==> src/rtl/data_mem_controller.sv <==
`default_nettype none
// ============================================================================
// Module      : data_mem_controller
// Description : MEM-stage load/store sequencer for an RV32IM pipeline. It
//               drives a word-wide, byte-enabled, variable-latency data memory
//               through a REQ/ACK handshake. It steers store bytes onto lanes,
//               extracts and extends load data, and stalls the pipeline through
//               BUSYWAIT. Misaligned accesses, illegal FUNCTION3 codes and
//               memory timeouts are reported as faults.
// Ports       : CLK, RESET (async, active-high)
//               MEM_READ/MEM_WRITE/FUNCTION3/ADDRESS/DATA2 - pipeline request
//               READ_DATA/BUSYWAIT/MISALIGNED/ACCESS_FAULT - pipeline response
//               MEM_REQ/MEM_WE/MEM_ADDR/MEM_BE/MEM_WDATA   - memory request
//               MEM_RDATA/MEM_ACK                          - memory response
// Revision    : 1.0 - initial release
// ============================================================================
module data_mem_controller #(
    parameter int CNT_W   = 8,
    parameter int TIMEOUT = 255
) (
    input  logic        CLK,
    input  logic        RESET,
    input  logic        MEM_READ,
    input  logic        MEM_WRITE,
    input  logic [2:0]  FUNCTION3,
    input  logic [31:0] ADDRESS,
    input  logic [31:0] DATA2,
    output logic [31:0] READ_DATA,
    output logic        BUSYWAIT,
    output logic        MISALIGNED,
    output logic        ACCESS_FAULT,
    output logic        MEM_REQ,
    output logic        MEM_WE,
    output logic [29:0] MEM_ADDR,
    output logic [3:0]  MEM_BE,
    output logic [31:0] MEM_WDATA,
    input  logic [31:0] MEM_RDATA,
    input  logic        MEM_ACK
);

    localparam logic [1:0] c_IDLE   = 2'd0;
    localparam logic [1:0] c_ACCESS = 2'd1;
    localparam logic [1:0] c_DONE   = 2'd2;

    // Counter value on which the last permitted ACCESS cycle is spent.
    localparam logic [CNT_W-1:0] c_TMO_LAST = CNT_W'(TIMEOUT - 1);

    logic [1:0]       r_state;
    logic [31:0]      r_read_data;
    logic             r_mem_req;
    logic             r_mem_we;
    logic [29:0]      r_mem_addr;
    logic [3:0]       r_mem_be;
    logic [31:0]      r_mem_wdata;
    logic [CNT_W-1:0] r_cnt;
    logic             r_misaligned;
    logic             r_access_fault;
    logic [2:0]       r_f3;
    logic [1:0]       r_off;

    logic             w_req;
    logic             w_illegal;
    logic             w_misal;
    logic [3:0]       w_be;
    logic [31:0]      w_wdata;
    logic [7:0]       w_byte;
    logic [15:0]      w_half;
    logic [31:0]      w_load;

    assign w_req = MEM_READ | MEM_WRITE;

    // A store wins when both request lines are raised, so legality is
    // judged against the store encoding in that case.
    always_comb begin
        w_illegal = 1'b0;
        if (MEM_WRITE) begin
            w_illegal = !(FUNCTION3 == 3'b000 || FUNCTION3 == 3'b001 || FUNCTION3 == 3'b010);
        end else begin
            w_illegal = (FUNCTION3 == 3'b011 || FUNCTION3 == 3'b110 || FUNCTION3 == 3'b111);
        end
    end

    // FUNCTION3[1:0] encodes the size for both signed and unsigned forms.
    assign w_misal = ((FUNCTION3[1:0] == 2'b01) && ADDRESS[0]) ||
                     ((FUNCTION3[1:0] == 2'b10) && (ADDRESS[1:0] != 2'b00));

    // Store lane steering; loads always fetch the whole word.
    always_comb begin
        w_be    = 4'b1111;
        w_wdata = DATA2;
        if (MEM_WRITE) begin
            case (FUNCTION3[1:0])
                2'b00: begin
                    w_be    = 4'b0001 << ADDRESS[1:0];
                    w_wdata = {4{DATA2[7:0]}};
                end
                2'b01: begin
                    w_be    = 4'b0011 << {ADDRESS[1], 1'b0};
                    w_wdata = {2{DATA2[15:0]}};
                end
                default: begin
                    w_be    = 4'b1111;
                    w_wdata = DATA2;
                end
            endcase
        end
    end

    // Load extraction uses the offset and width captured at issue time.
    always_comb begin
        w_byte = MEM_RDATA[8*r_off +: 8];
        w_half = r_off[1] ? MEM_RDATA[31:16] : MEM_RDATA[15:0];
        case (r_f3)
            3'b000:  w_load = {{24{w_byte[7]}}, w_byte};
            3'b001:  w_load = {{16{w_half[15]}}, w_half};
            3'b100:  w_load = {24'd0, w_byte};
            3'b101:  w_load = {16'd0, w_half};
            default: w_load = MEM_RDATA;
        endcase
    end

    always_ff @(posedge CLK or posedge RESET) begin
        if (RESET) begin
            r_state        <= c_IDLE;
            r_read_data    <= '0;
            r_mem_req      <= 1'b0;
            r_mem_we       <= 1'b0;
            r_mem_addr     <= '0;
            r_mem_be       <= '0;
            r_mem_wdata    <= '0;
            r_cnt          <= '0;
            r_misaligned   <= 1'b0;
            r_access_fault <= 1'b0;
            r_f3           <= '0;
            r_off          <= '0;
        end else begin
            case (r_state)
                c_IDLE: begin
                    if (w_req) begin
                        if (w_illegal) begin
                            r_access_fault <= 1'b1;
                            r_state        <= c_DONE;
                        end else if (w_misal) begin
                            r_misaligned   <= 1'b1;
                            r_state        <= c_DONE;
                        end else begin
                            r_mem_addr  <= ADDRESS[31:2];
                            r_mem_be    <= w_be;
                            r_mem_we    <= MEM_WRITE;
                            r_mem_wdata <= w_wdata;
                            r_f3        <= FUNCTION3;
                            r_off       <= ADDRESS[1:0];
                            r_cnt       <= '0;
                            r_mem_req   <= 1'b1;
                            r_state     <= c_ACCESS;
                        end
                    end
                end
                c_ACCESS: begin
                    // An ACK in the final permitted cycle still completes
                    // the access normally.
                    if (MEM_ACK) begin
                        if (!r_mem_we) begin
                            r_read_data <= w_load;
                        end
                        r_mem_req <= 1'b0;
                        r_state   <= c_DONE;
                    end else if (r_cnt == c_TMO_LAST) begin
                        r_access_fault <= 1'b1;
                        r_mem_req      <= 1'b0;
                        r_state        <= c_DONE;
                    end else begin
                        r_cnt <= r_cnt + 1'b1;
                    end
                end
                c_DONE: begin
                    // The same instruction is still presented here, so
                    // request inputs are deliberately not examined.
                    r_misaligned   <= 1'b0;
                    r_access_fault <= 1'b0;
                    r_state        <= c_IDLE;
                end
                default: begin
                    r_state <= c_IDLE;
                end
            endcase
        end
    end

    assign BUSYWAIT     = ((r_state == c_IDLE) && w_req) || (r_state == c_ACCESS);
    assign READ_DATA    = r_read_data;
    assign MISALIGNED   = r_misaligned;
    assign ACCESS_FAULT = r_access_fault;
    assign MEM_REQ      = r_mem_req;
    assign MEM_WE       = r_mem_we;
    assign MEM_ADDR     = r_mem_addr;
    assign MEM_BE       = r_mem_be;
    assign MEM_WDATA    = r_mem_wdata;

endmodule
`default_nettype wire

==> config.mk <==
export PLATFORM = asap7
export DESIGN_NAME = data_mem_controller
export DESIGN_NICKNAME = d
export VERILOG_FILES = /design/src/rtl/data_mem_controller.sv
export SDC_FILE = /design/constraint.sdc
export NUM_CORES = 1
export LEC_CHECK = 0
export BUFFER_PORTS_ARGS = -buffer_cell BUFx2_ASAP7_75t_R
export CORE_MARGIN = 2
export CORE_UTILIZATION = 58
export CORNER = WC
export DETAILED_ROUTE_END_ITERATION = 8
export GPL_ROUTABILITY_DRIVEN = 0
export GPL_TIMING_DRIVEN = 1
export PLACE_DENSITY_LB_ADDON = 0.2
export SETUP_SLACK_MARGIN = 2.0
export SYNTH_ARGS = -nofsm -noshare
export SYNTH_HDL_FRONTEND = slang
export SYNTH_SLANG_ARGS = --single-unit
==> constraint.sdc <==
# times in ps, capacitances in fF
create_clock -name CLK -period 1540 [get_ports CLK]
set_input_delay 0 -clock CLK [delete_from_list [all_inputs] [get_ports CLK]]
set_output_delay 0 -clock CLK [all_outputs]
set_load 2 [all_outputs]
==> reports/metrics.csv, run 1 <==
metric,value,unit
Design Power,457.2,uW
status,"complete, no violations",
count of buffering cells on the critical path with inverters included,2,
critical path type,register to register,
P_sw,168.9,uW
Worst Hold Slack,7.915,ps
switching power as a share of total power,0.3695,
CTS HTree Levels,4,
register clock-pin slew on the reported worst setup and hold paths,23,ps
GRT Total Usage,0.1194,
register-to-register setup slack,898,ps
top area cells in the synthesized netlist,"DFFASRHQNx1, OA21x2, AO21x1, INVx1, AOI21x1",
final total negative setup slack,0,ps
part of the Yosys area used for sequential elements,0.4726,
leading area contributor after synthesis,DFFASRHQNx1,
Critical Path Fanout Max,19,
number of antenna diodes,0,
Root Buffer,BUFx4,
leakage power,1.459,uW
kind of cell adding the most delay to the critical path,buffers and inverters,
GRT Max-Usage Layer,M3,
Syn. warnings,1,
"number of standard cells in the layout, taps in and fillers out",1447,
number of pins with negative max-slew slack in the final report,0,
synthesized instance count,690,
clk sink count,117,
max cap viols,0,
global-route wire length before repair,4308,um
M3 track utilization from global routing,0.2518,
overall die width,16.72,um
total number of placement rows,46,
Final Net Count,1446,
Max Clock Skew,7.779,ps
core occupancy in the finished layout,0.9188,
number of detailed-routing iterations run before antenna repair,4,
setup repair after global routing missed its margin,false,
logic gate share of total power,0.502,
synth unique cells,33,
Max VDD drop,1.180,mV
shortest clock period the worst path allows after layout,642.5,ps
# setup viols final,0,
detailed placer's ending HPWL,1770,um
number of buffers inserted for hold repair after clock tree synthesis,220,
die area,279.6,um2
Fin. Hold Viols,0,
vias in the first global route,8117,
Starting DRT DRC Count,420,
# port buffers,206,
length of routed M4 wiring,584,um
number of primary I/O pins,207,
insertion delay of the later-clocked pin in the worst-skew pair,125,ps
mapped cell area,93.85,um2
pin count of the biggest net entering global routing,99,
data arrival time at the worst-slack endpoint,734,ps
M2 Wirelength,934,um
count of antenna-violating nets left after detailed routing,0,
list of cells traversed by the critical path,INVx1 -> BUFx2 -> OR4x1 -> AOI211x1 -> OR3x2,
remaining global-route overflow,0,
startpoint type of the worst setup path,register,
power share of the sequential group,0.317,
clock tree from TritonCTS,built,
layout cell share with drive strength beyond 1,0.5410,
M4 demand-to-capacity share in global routing,0.05389,
clock tree buffer depth,2,
Peak Freq,1556,MHz
number of flip-flops and latches in the synthesized netlist,117,
overall via count from detail_route,10280,
area share of the largest cell type after synthesis,0.4726,
synth-to-layout area growth,53.64,%
worst max-slew margin expressed relative to the limit,0.1109,
DIE HEIGHT,16.72,um
Slowest cell on crit path,DFFASRHQNx1,
Power Density,3171,nW/um2
total DRC errors in the routed layout,0,
final routed wirelength across all metal layers,3700,um
clock share of power,0.181,
required arrival time at the worst endpoint,1631,ps
worst hold path type,input port to register,
Core Footprint,156.9,um2
CTS buffer count,17,
routed wirelength normalized by instance count,2.557,um
Tightest Pin Transition,284.5,ps
largest stage delay on the critical path,138,ps
P_int,286.8,uW
grt M2 use,0.2371,
per-cell via count in the routed design,7.106,
post-CTS setup buffer count,0,
final period utilization,0.4172,
M3 wire len,1940,um
mean instance size in the synthesized netlist,0.1360,um2
crit end category,register,
placed instance count,1062,
initial core utilization,0.5980,
cell usage in the layout (no fill, tap or decap), types with 3 or more instances in the layout:
cell type | Yosys | routed
AND2x2 | 36 | 36
AND3x1 | 37 | 37
AND4x1 | 29 | 29
AO21x1 | 75 | 75
AO22x1 | 4 | 4
AOI21x1 | 34 | 34
AOI22x1 | 13 | 13
BUFx10 | 0 | 20
BUFx2 | 36 | 562
DFFASRHQNx1 | 117 | 117
INVx1 | 121 | 120
INVx3 | 1 | 3
INVx4 | 0 | 4
INVx5 | 0 | 3
NAND2x1 | 34 | 34
NOR2x1 | 4 | 4
OA211x2 | 3 | 3
OA21x2 | 73 | 73
OA22x2 | 4 | 4
OR3x1 | 26 | 26
OR3x2 | 10 | 10
OR4x1 | 6 | 6
TIEHIx1 | 1 | 117
XOR2x2 | 3 | 3
power by group through the flow:
stage | combinational [uW] | sequential, uW | clock (uW)
detailed placement | 183 | 143 | 0
CTS | 212 | 141 | 80.2
floorplan | 140 | 138 | 0
global placement | 182 | 142 | 0
global route | 237 | 146 | 85.0
finish | 230 | 145 | 82.9
cells in the mapped netlist:
master and count:
AO21x1 75, BUFx6f 4, OR3x2 10, OR3x1 26
XOR2x2 3, BUFx4f 1, AOI211x1 1, OA211x2 3
OAI21x1 2, BUFx3 6, OA21x2 73, INVx3 1
BUFx2 36, AOI22x1 13, OR4x1 6, OR2x2 2
BUFx12f 2, OA22x2 4, NAND2x1 34, NAND2x2 1
XNOR2x2 1, AO22x1 4, AND2x2 36, AND4x1 29
TIEHIx1 1, AND3x1 37, AOI21x1 34, AO32x1 1
AOI221x1 1, NOR2x1 4, OR5x1 1, INVx1 121
DFFASRHQNx1 117
kinds of logic (layout without fill, tap and decap cells):
group,count (synthesis),in the layout,share of synthesized area
AND/OR/NAND/NOR,186,186,0.1813
flip-flops,117,117,0.4726
XOR/XNOR,4,4,0.006835
other,1,117,0.0004661
buffers and inverters,171,720,0.1038
AO/OA/AOI/OAI,211,211,0.2350
flip-flops by register name (all words and copies together) (netlist names):
name	flops
MEM_WDATA	32
READ_DATA	32
MEM_ADDR	30
r_cnt	8
MEM_BE	4
r_f3	3
r_off	2
r_state	2
ACCESS_FAULT	1
MEM_REQ	1
MEM_WE	1
MISALIGNED	1
final timing paths:
check | from | to | cells after the start
hold reg to reg | MEM_WDATA[18] | MEM_WDATA[18] | 1
setup reg to reg | r_f3[1] | READ_DATA[24] | 5
hold / removal | DATA2[17] | MEM_WDATA[17] | 6
max in group asynchronous | RESET | READ_DATA[9] | 6
min in group asynchronous | RESET | MEM_ADDR[6] | 6
setup / recovery | r_f3[1] | READ_DATA[24] | 5
worst min-delay path, cell delays in order:
cell     delay [ps]
BUFx2            20
BUFx2            24
BUFx2            25
NAND2x1          15
AND4x1           29
AOI21x1          13
metal layers:
layer / vias up / part of all wire
M5: 0 / 0.065
M1: 3482 / -
M4: 216 / 0.16
M7: - / 0
M6: 0 / 0
M3: 1368 / 0.52
M2: 5217 / 0.25
area by class of cell:
| cell class | count | area (um2) |
|---|---|---|
| Clock inverter | 11 | 1.268 |
| Tie cell | 117 | 5.118 |
| Sequential cell | 117 | 44.35 |
| Fill cell | 465 | 12.74 |
| Clock buffer | 21 | 4.184 |
| Tap cell | 92 | 2.683 |
| Inverter | 122 | 5.409 |
| Multi-Input combinational cell | 401 | 39.72 |
| Timing Repair Buffer | 566 | 41.47 |
through the flow:
| stage | area, um2 | setup WS [ps] |
|---|---|---|
| 2_1_floorplan | 98.93 | 986.8 |
| 3_3_place_gp | 112.9 | 934.4 |
| 3_5_place_dp | 112.9 | 927.4 |
| 4_1_cts | 134.5 | 921.4 |
| 5_1_grt | 144.2 | 883.7 |
| 6_report | 144.2 | 897.5 |
Note: power is estimated with default switching activity, not from simulation.
==> run 2: changes to the inputs <==
- ABC_AREA: not set -> 1
- CORE_UTILIZATION: 58 -> 54
- clock period: 1540 -> 610 ps (I/O delays scaled with it)
==> run 2 against run 1 <==
  * Non-clock buffer count up 29
  * Final area rose by 5.4%
  * Utilization is 6.1 points lower
  * Synthesized cell count grew 10%
  * Clock power grew 150%
  * Sequential cell count is the same
  * Final cell count rose by 8.0%
  * Critical endpoint is now MEM_ADDR[3]
  * Largest power group unchanged
==> reports/metrics.csv, run 2 <==
metric,value,unit,change
P_sw,438.3,uW,+160%
GRT Max-Usage Layer,M3,,
register-to-register setup slack,65,ps,-832 ps
Layout fillers,654,,+41%
number of antenna diodes,0,,unchanged
required arrival time at the worst endpoint,701,ps,-930 ps
Worst R2R End,MEM_ADDR[3],,
M4 demand-to-capacity share in global routing,0.05506,,+0.001172
adder-cell share of the synthesized area,0,,unchanged
Hold Path Depth,7,,+1
post-CTS setup buffer count,0,,unchanged
most used standard cells in the synthesized netlist,"INVx1, DFFASRHQNx1, AO21x1",,
routed wirelength normalized by instance count,2.200,um,-14%
leading area contributor after synthesis,DFFASRHQNx1,,
detailed placer's ending HPWL,1886,um,+6.5%
status,"complete, no violations",,
number of flip-flops and latches in the synthesized netlist,117,,unchanged
layout cell share with drive strength beyond 1,0.4778,,-0.06314
remaining global-route overflow,0,,unchanged
area share of the largest cell type after synthesis,0.4508,,-0.02178
synthesized instance count,760,,+10%
pin count of the biggest net entering global routing,50,,-49%
shortest clock period the worst path allows after layout,544.7,ps,-97.84 ps
GRT Total Usage,0.1159,,-0.003482
clk sink count,117,,unchanged
number of primary I/O pins,207,,unchanged
M3 track utilization from global routing,0.2364,,-0.01547
Critical Path Fanout Max,41,,+22
top flip-flop cell by instance count after synthesis,DFFASRHQNx1,,
Max VDD drop,2.849,mV,+140%
max cap viols,0,,unchanged
main combinational cell family by area after synthesis,compound AO/OA/AOI/OAI gates,,
synth unique cells,25,,-24%
"area fraction in and, or, nand and nor cells after synthesis",0.1944,,+0.01313
"commonest non-fill, non-tap cells in the layout","BUFx2, INVx1, DFFASRHQNx1, TIEHIx1, AO21x1",,
overall via count from detail_route,10140,,-1.4%
worst max-slew margin expressed relative to the limit,0.1416,,+0.03077
overall die width,17.50,um,+4.6%
total number of placement rows,49,,+6.5%
DIE HEIGHT,17.50,um,+4.6%
critical path type,register to register,,
Worst Hold Slack,2.495,ps,-5.420 ps
grt M2 use,0.2305,,-0.006613
setup repair after global routing missed its margin,false,,
vias in the first global route,8451,,+4.1%
number of detailed-routing iterations run before antenna repair,6,,+2
worst reg2reg startpoint,r_state[0],,
clock tree buffer depth,2,,unchanged
Starting DRT DRC Count,235,,-44%
P_int,671.6,uW,+130%
register clock-pin slew on the reported worst setup and hold paths,23,ps,about the same
Power Density,7315,nW/um2,+130%
async set-or-reset flop fraction in the synthesized netlist,1.000,,unchanged
part of the Yosys area used for sequential elements,0.4508,,-0.02178
number of pins with negative max-slew slack in the final report,0,,unchanged
Fin. Hold Viols,0,,unchanged
clock share of power,0.184,,+0.003
top area cells in the synthesized netlist,"DFFASRHQNx1, AO21x1, INVx1, NAND2x1, AOI21x1",,
depth of the worst register-to-register path,8,,+3
initial core utilization,0.5553,,-0.04271
logic gate share of total power,0.515,,+0.013
CTS buffer count,17,,unchanged
count of antenna-violating nets left after detailed routing,0,,unchanged
startpoint type of the worst setup path,register,,
total DRC errors in the routed layout,0,,unchanged
"leading cell type in the layout, fill and taps excluded",BUFx2,,
CTS HTree Levels,4,,unchanged
Syn. warnings,1,,unchanged
synth-to-layout area growth,54.45,%,
final total negative setup slack,0,ps,unchanged
insertion delay of the later-clocked pin in the worst-skew pair,124,ps,about the same
Final Net Count,1556,,+7.6%
origin of the worst min-delay path,MEM_RDATA[23],,
power share of the sequential group,0.302,,-0.015
Core Footprint,177.2,um2,+13%
die area,306.1,um2,+9.5%
Root Buffer,BUFx4,,
leading cell type by number of instances after synthesis,INVx1,,
Tightest Pin Transition,274.7,ps,-9.848 ps
# port buffers,206,,unchanged
number of buffers inserted for hold repair after clock tree synthesis,239,,+8.6%
mapped cell area,98.39,um2,+4.8%
complex-gate fraction of the synthesized area,0.2442,,+0.009173
data arrival time at the worst-slack endpoint,636,ps,-98 ps
post-synthesis share of cell area spent on xor and xnor gates,0.001778,,-0.005057
global-route wire length before repair,4472,um,+3.8%
crit end category,register,,
worst-case hold path end point,READ_DATA[7],,
mean instance size in the synthesized netlist,0.1295,um2,-4.8%
leakage power,1.581,uW,+8.4%
final period utilization,0.8929,,+0.4757
Max Clock Skew,8.132,ps,+0.3532 ps
Peak Freq,1836,MHz,+18%
switching power as a share of total power,0.3943,,+0.02481
# setup viols final,0,,unchanged
final routed wirelength across all metal layers,3439,um,-7.1%
per-cell via count in the routed design,6.486,,-8.7%
worst hold path type,input port to register,,
clock tree from TritonCTS,built,,
[run 2: changes by cell type in the layout (fill, tap and decap cells not counted), moves of 17 or more]
cell     change
NOR2x1      +48
NAND2x1     +38
INVx1       +35
OAI21x1     +32
AND4x1      -29
BUFx2       +28
OA21x2      -27
AND2x2      -26
OR3x1       -19
AO21x1      +17
[run 2: cell families (layout without fill, tap and decap cells)]
group                     Yosys count  in the layout
xor gates and xnor gates            1              1
AOI/OAI and AO/OA                 229            229
DFF                               117            117
other                               1            117
buffers and inverters             204            793
and+or+nand+nor                   208            208
[run 2: per-layer routing]
layer / wire length, um / part of all wire / up-vias
M1: - / - / 3663
M2: 918 / 0.27 / 5226
M3: 1794 / 0.52 / 1067
M4: 516 / 0.15 / 181
M5: 211 / 0.061 / 0
M6: 0 / 0 / 0
M7: 0 / 0 / -
[run 2: how the worst max path moves through the flow]
stage | from | end | slack, ps
floorplan | RESET | ACCESS_FAULT | 57
global placement | r_state[1] | READ_DATA[27] | 148
detailed placement | r_state[1] | READ_DATA[30] | 139
CTS | r_state[0] | MEM_ADDR[24] | 94
global route | r_state[0] | MEM_ADDR[3] | 56
finish | r_state[0] | MEM_ADDR[3] | 65
[run 2: critical path, cell delays in order, from the launching register on]
cell and delay, ps:
DFFASRHQNx1 110, AND2x2 55, OAI21x1 26, NOR2x2 24
BUFx2 124, AND3x1 78, BUFx2 32, AO21x1 23
BUFx2 29
[run 2: power groups by stage]
| stage | clock network [uW] | registers (uW) | logic [uW] |
|---|---|---|---|
| global placement | 0 | 333 | 474 |
| CTS | 202 | 331 | 534 |
| finish | 204 | 335 | 572 |
| global route | 210 | 338 | 597 |
| floorplan | 0 | 332 | 349 |
| detailed placement | 0 | 334 | 477 |
[run 2: metrics by stage]
stage | instances | setup WS (ps) | instance area (um2) | util | power, uW
2_1_floorplan | 876 | 56.78 | 103.5 | - | 680.5
3_3_place_gp | 1155 | 147.5 | 119.2 | 0.6730 | 806.8
3_5_place_dp | 1155 | 138.9 | 119.2 | 0.6730 | 811.7
4_1_cts | 1426 | 93.80 | 142.0 | 0.8013 | 1067
5_1_grt | 1563 | 56.01 | 152.0 | 0.8576 | 1145
6_report | 1563 | 65.34 | 152.0 | 0.8576 | 1111
[run 2: cell type report]
cell class,count,area [um2],area share
repair buffers,595,43.61,0.2870
tie cells,117,5.118,0.03368
clock buffers,23,4.432,0.02917
multi-input cells,438,43.33,0.2852
well taps,98,2.858,0.01881
clock inverters,9,0.7727,0.005085
inverters,166,7.480,0.04922
flip-flops and latches,117,44.35,0.2919
==> run 3: changes to the inputs <==
- RECOVER_POWER: not set -> 50
==> run 3 against run 2 <==
  * Final area decreased by 0.13%
  * Clock power about the same
  * Largest cell class unchanged
  * Sequential cell count did not move
  * Die area unchanged
  * Via count is the same
  * First-iteration DRC count did not move
  * The run now ends with max-slew violations unresolved
  * Register-to-register slack barely moved
==> reports/metrics.csv, run 3 (synthesis gave the netlist of run 2 again) <==
metric,value,unit,change
clock tree from TritonCTS,built,,
Fin. Hold Viols,0,,unchanged
kind of cell adding the most delay to the critical path,buffers and inverters,,
vias in the first global route,8451,,unchanged
P_sw,438.3,uW,about the same
# setup viols final,0,,unchanged
"number of standard cells in the layout, taps in and fillers out",1563,,unchanged
Peak Freq,1836,MHz,about the same
core occupancy in the finished layout,0.8566,,-0.001070
per-cell via count in the routed design,6.486,,unchanged
total number of placement rows,49,,unchanged
crit end category,register,,
CTS buffer count,17,,unchanged
number of antenna diodes,0,,unchanged
Root Buffer,BUFx4,,
Power Density,7323,nW/um2,+0.12%
overall die width,17.50,um,unchanged
# port buffers,206,,unchanged
startpoint type of the worst setup path,register,,
critical path type,register to register,,
Tightest Pin Transition,357.0,ps,+82.36 ps
Max Clock Skew,8.132,ps,unchanged
Design Power,1111,uW,about the same
initial core utilization,0.5553,,unchanged
die area,306.1,um2,unchanged
GRT Total Usage,0.1159,,unchanged
count of antenna-violating nets left after detailed routing,0,,unchanged
remaining global-route overflow,0,,unchanged
synth-to-layout area growth,54.25,%,
violated checks,max-slew violations,,
leakage power,1.577,uW,-0.29%
CTS HTree Levels,4,,unchanged
placed instance count,1155,,unchanged
Slowest cell on crit path,BUFx2,,
depth of the worst register-to-register path,8,,unchanged
count of buffering cells on the critical path with inverters included,3,,unchanged
routed wirelength normalized by instance count,2.201,um,about the same
insertion delay of the later-clocked pin in the worst-skew pair,124,ps,about the same
Max VDD drop,2.849,mV,about the same
largest stage delay on the critical path,124,ps,about the same
cell count along the critical path,8,,unchanged
final routed wirelength across all metal layers,3440,um,about the same
final total negative setup slack,0,ps,unchanged
DIE HEIGHT,17.50,um,unchanged
clock tree buffer depth,2,,unchanged
"leading cell type in the layout, fill and taps excluded",BUFx2,,
overall via count from detail_route,10140,,unchanged
P_int,671.5,uW,about the same
data arrival time at the worst-slack endpoint,636,ps,about the same
shortest clock period the worst path allows after layout,544.6,ps,-0.05570 ps
total DRC errors in the routed layout,0,,unchanged
worst max-slew margin expressed relative to the limit,-0.1158,,-0.2574
Starting DRT DRC Count,235,,unchanged
Core Footprint,177.2,um2,unchanged
Worst Hold Slack,2.495,ps,unchanged
power share of the sequential group,0.302,,about the same
final period utilization,0.8928,,about the same
setup repair after global routing missed its margin,false,,
status,"complete, but fails checks",,
pin count of the biggest net entering global routing,50,,unchanged
number of primary I/O pins,207,,unchanged
switching power as a share of total power,0.3944,,about the same
list of cells traversed by the critical path,AND2x2 -> OAI21x1 -> NOR2x2 -> BUFx2 -> AND3x1 -> BUFx2 -> AO21x1 -> BUFx2,,
Final Net Count,1556,,unchanged
logic gate share of total power,0.515,,about the same
cell repeated most along the worst path,BUFx2,,
detailed placer's ending HPWL,1886,um,unchanged
register clock-pin slew on the reported worst setup and hold paths,23,ps,about the same
layout cell share with drive strength beyond 1,0.4771,,-0.0006826
clk sink count,117,,unchanged
global-route wire length before repair,4472,um,unchanged
clock share of power,0.184,,about the same
number of detailed-routing iterations run before antenna repair,6,,unchanged
required arrival time at the worst endpoint,701,ps,about the same
Critical Path Fanout Max,41,,unchanged
number of pins with negative max-slew slack in the final report,50,,+50
worst hold path type,input port to register,,
Hold Path Depth,7,,unchanged
max cap viols,0,,unchanged
"commonest non-fill, non-tap cells in the layout","BUFx2, INVx1, DFFASRHQNx1, TIEHIx1, AO21x1",,
## run 3: cell types whose count changed in the layout (fill, tap and decap cells not counted)
cell	before	now
BUFx2	590	592
BUFx5	2	1
BUFx8	2	1
INVx1	155	156
INVx4	5	4
## run 3: cell type report
class / count / area (um2)
Multi-Input combinational cell: 438 / 43.33
Inverter: 166 / 7.436
Tie cell: 117 / 5.118
Fill cell: 660 / 25.41
Tap cell: 98 / 2.858
Sequential cell: 117 / 44.35
Clock inverter: 9 / 0.7727
Clock buffer: 23 / 4.432
Timing Repair Buffer: 595 / 43.46
## run 3: repair_timing
item	in CTS	in global routing
endpoints found under the setup margin	0	0
setup buffers	0	0
endpoints found under the hold margin	166	62
hold buffers	239	137
## run 3: per-layer routing
| layer | vias up | wire (um) | track usage |
|---|---|---|---|
| M5 | 0 | 211 | 0.04627 |
| M1 | 3663 | - | - |
| M4 | 181 | 513 | 0.05506 |
| M3 | 1051 | 1794 | 0.2364 |
| M7 | - | 0 | 0 |
| M6 | 0 | 0 | 0 |
| M2 | 5242 | 921 | 0.2305 |
## run 3: final timing paths
path | from | to | slack (ps)
max | r_state[0] | MEM_ADDR[3] | 65
min | MEM_RDATA[23] | READ_DATA[7] | 2
max reg2reg | r_state[0] | MEM_ADDR[3] | 65
min reg2reg | MISALIGNED | MISALIGNED | 86
max in group asynchronous | RESET | MEM_WDATA[12] | 421
min in group asynchronous | RESET | MEM_WDATA[3] | 49
## run 3: per-stage QoR
stage / instance area (um2) / worst slack, ps
finish: 151.8 / 65.40
global route: 151.8 / 56.01
CTS: 142.0 / 93.80
detailed placement: 119.2 / 138.9
global placement: 119.2 / 147.5
floorplan: 103.5 / 56.78
## run 3: power by group through the flow
stage | sequential [uW] | combinational (uW) | clock, uW
final | 336 | 572 | 204
after global routing | 339 | 596 | 210
after CTS | 331 | 534 | 202
after detailed placement | 334 | 477 | 0
after global placement | 333 | 474 | 0
after floorplan | 332 | 349 | 0
## run 3: worst min-delay path, cell delays in order
cell and delay [ps]:
BUFx2 24, BUFx2 30, OAI21x1 16, AO21x1 25, AOI21x1 20, INVx1 16, AOI21x1 15
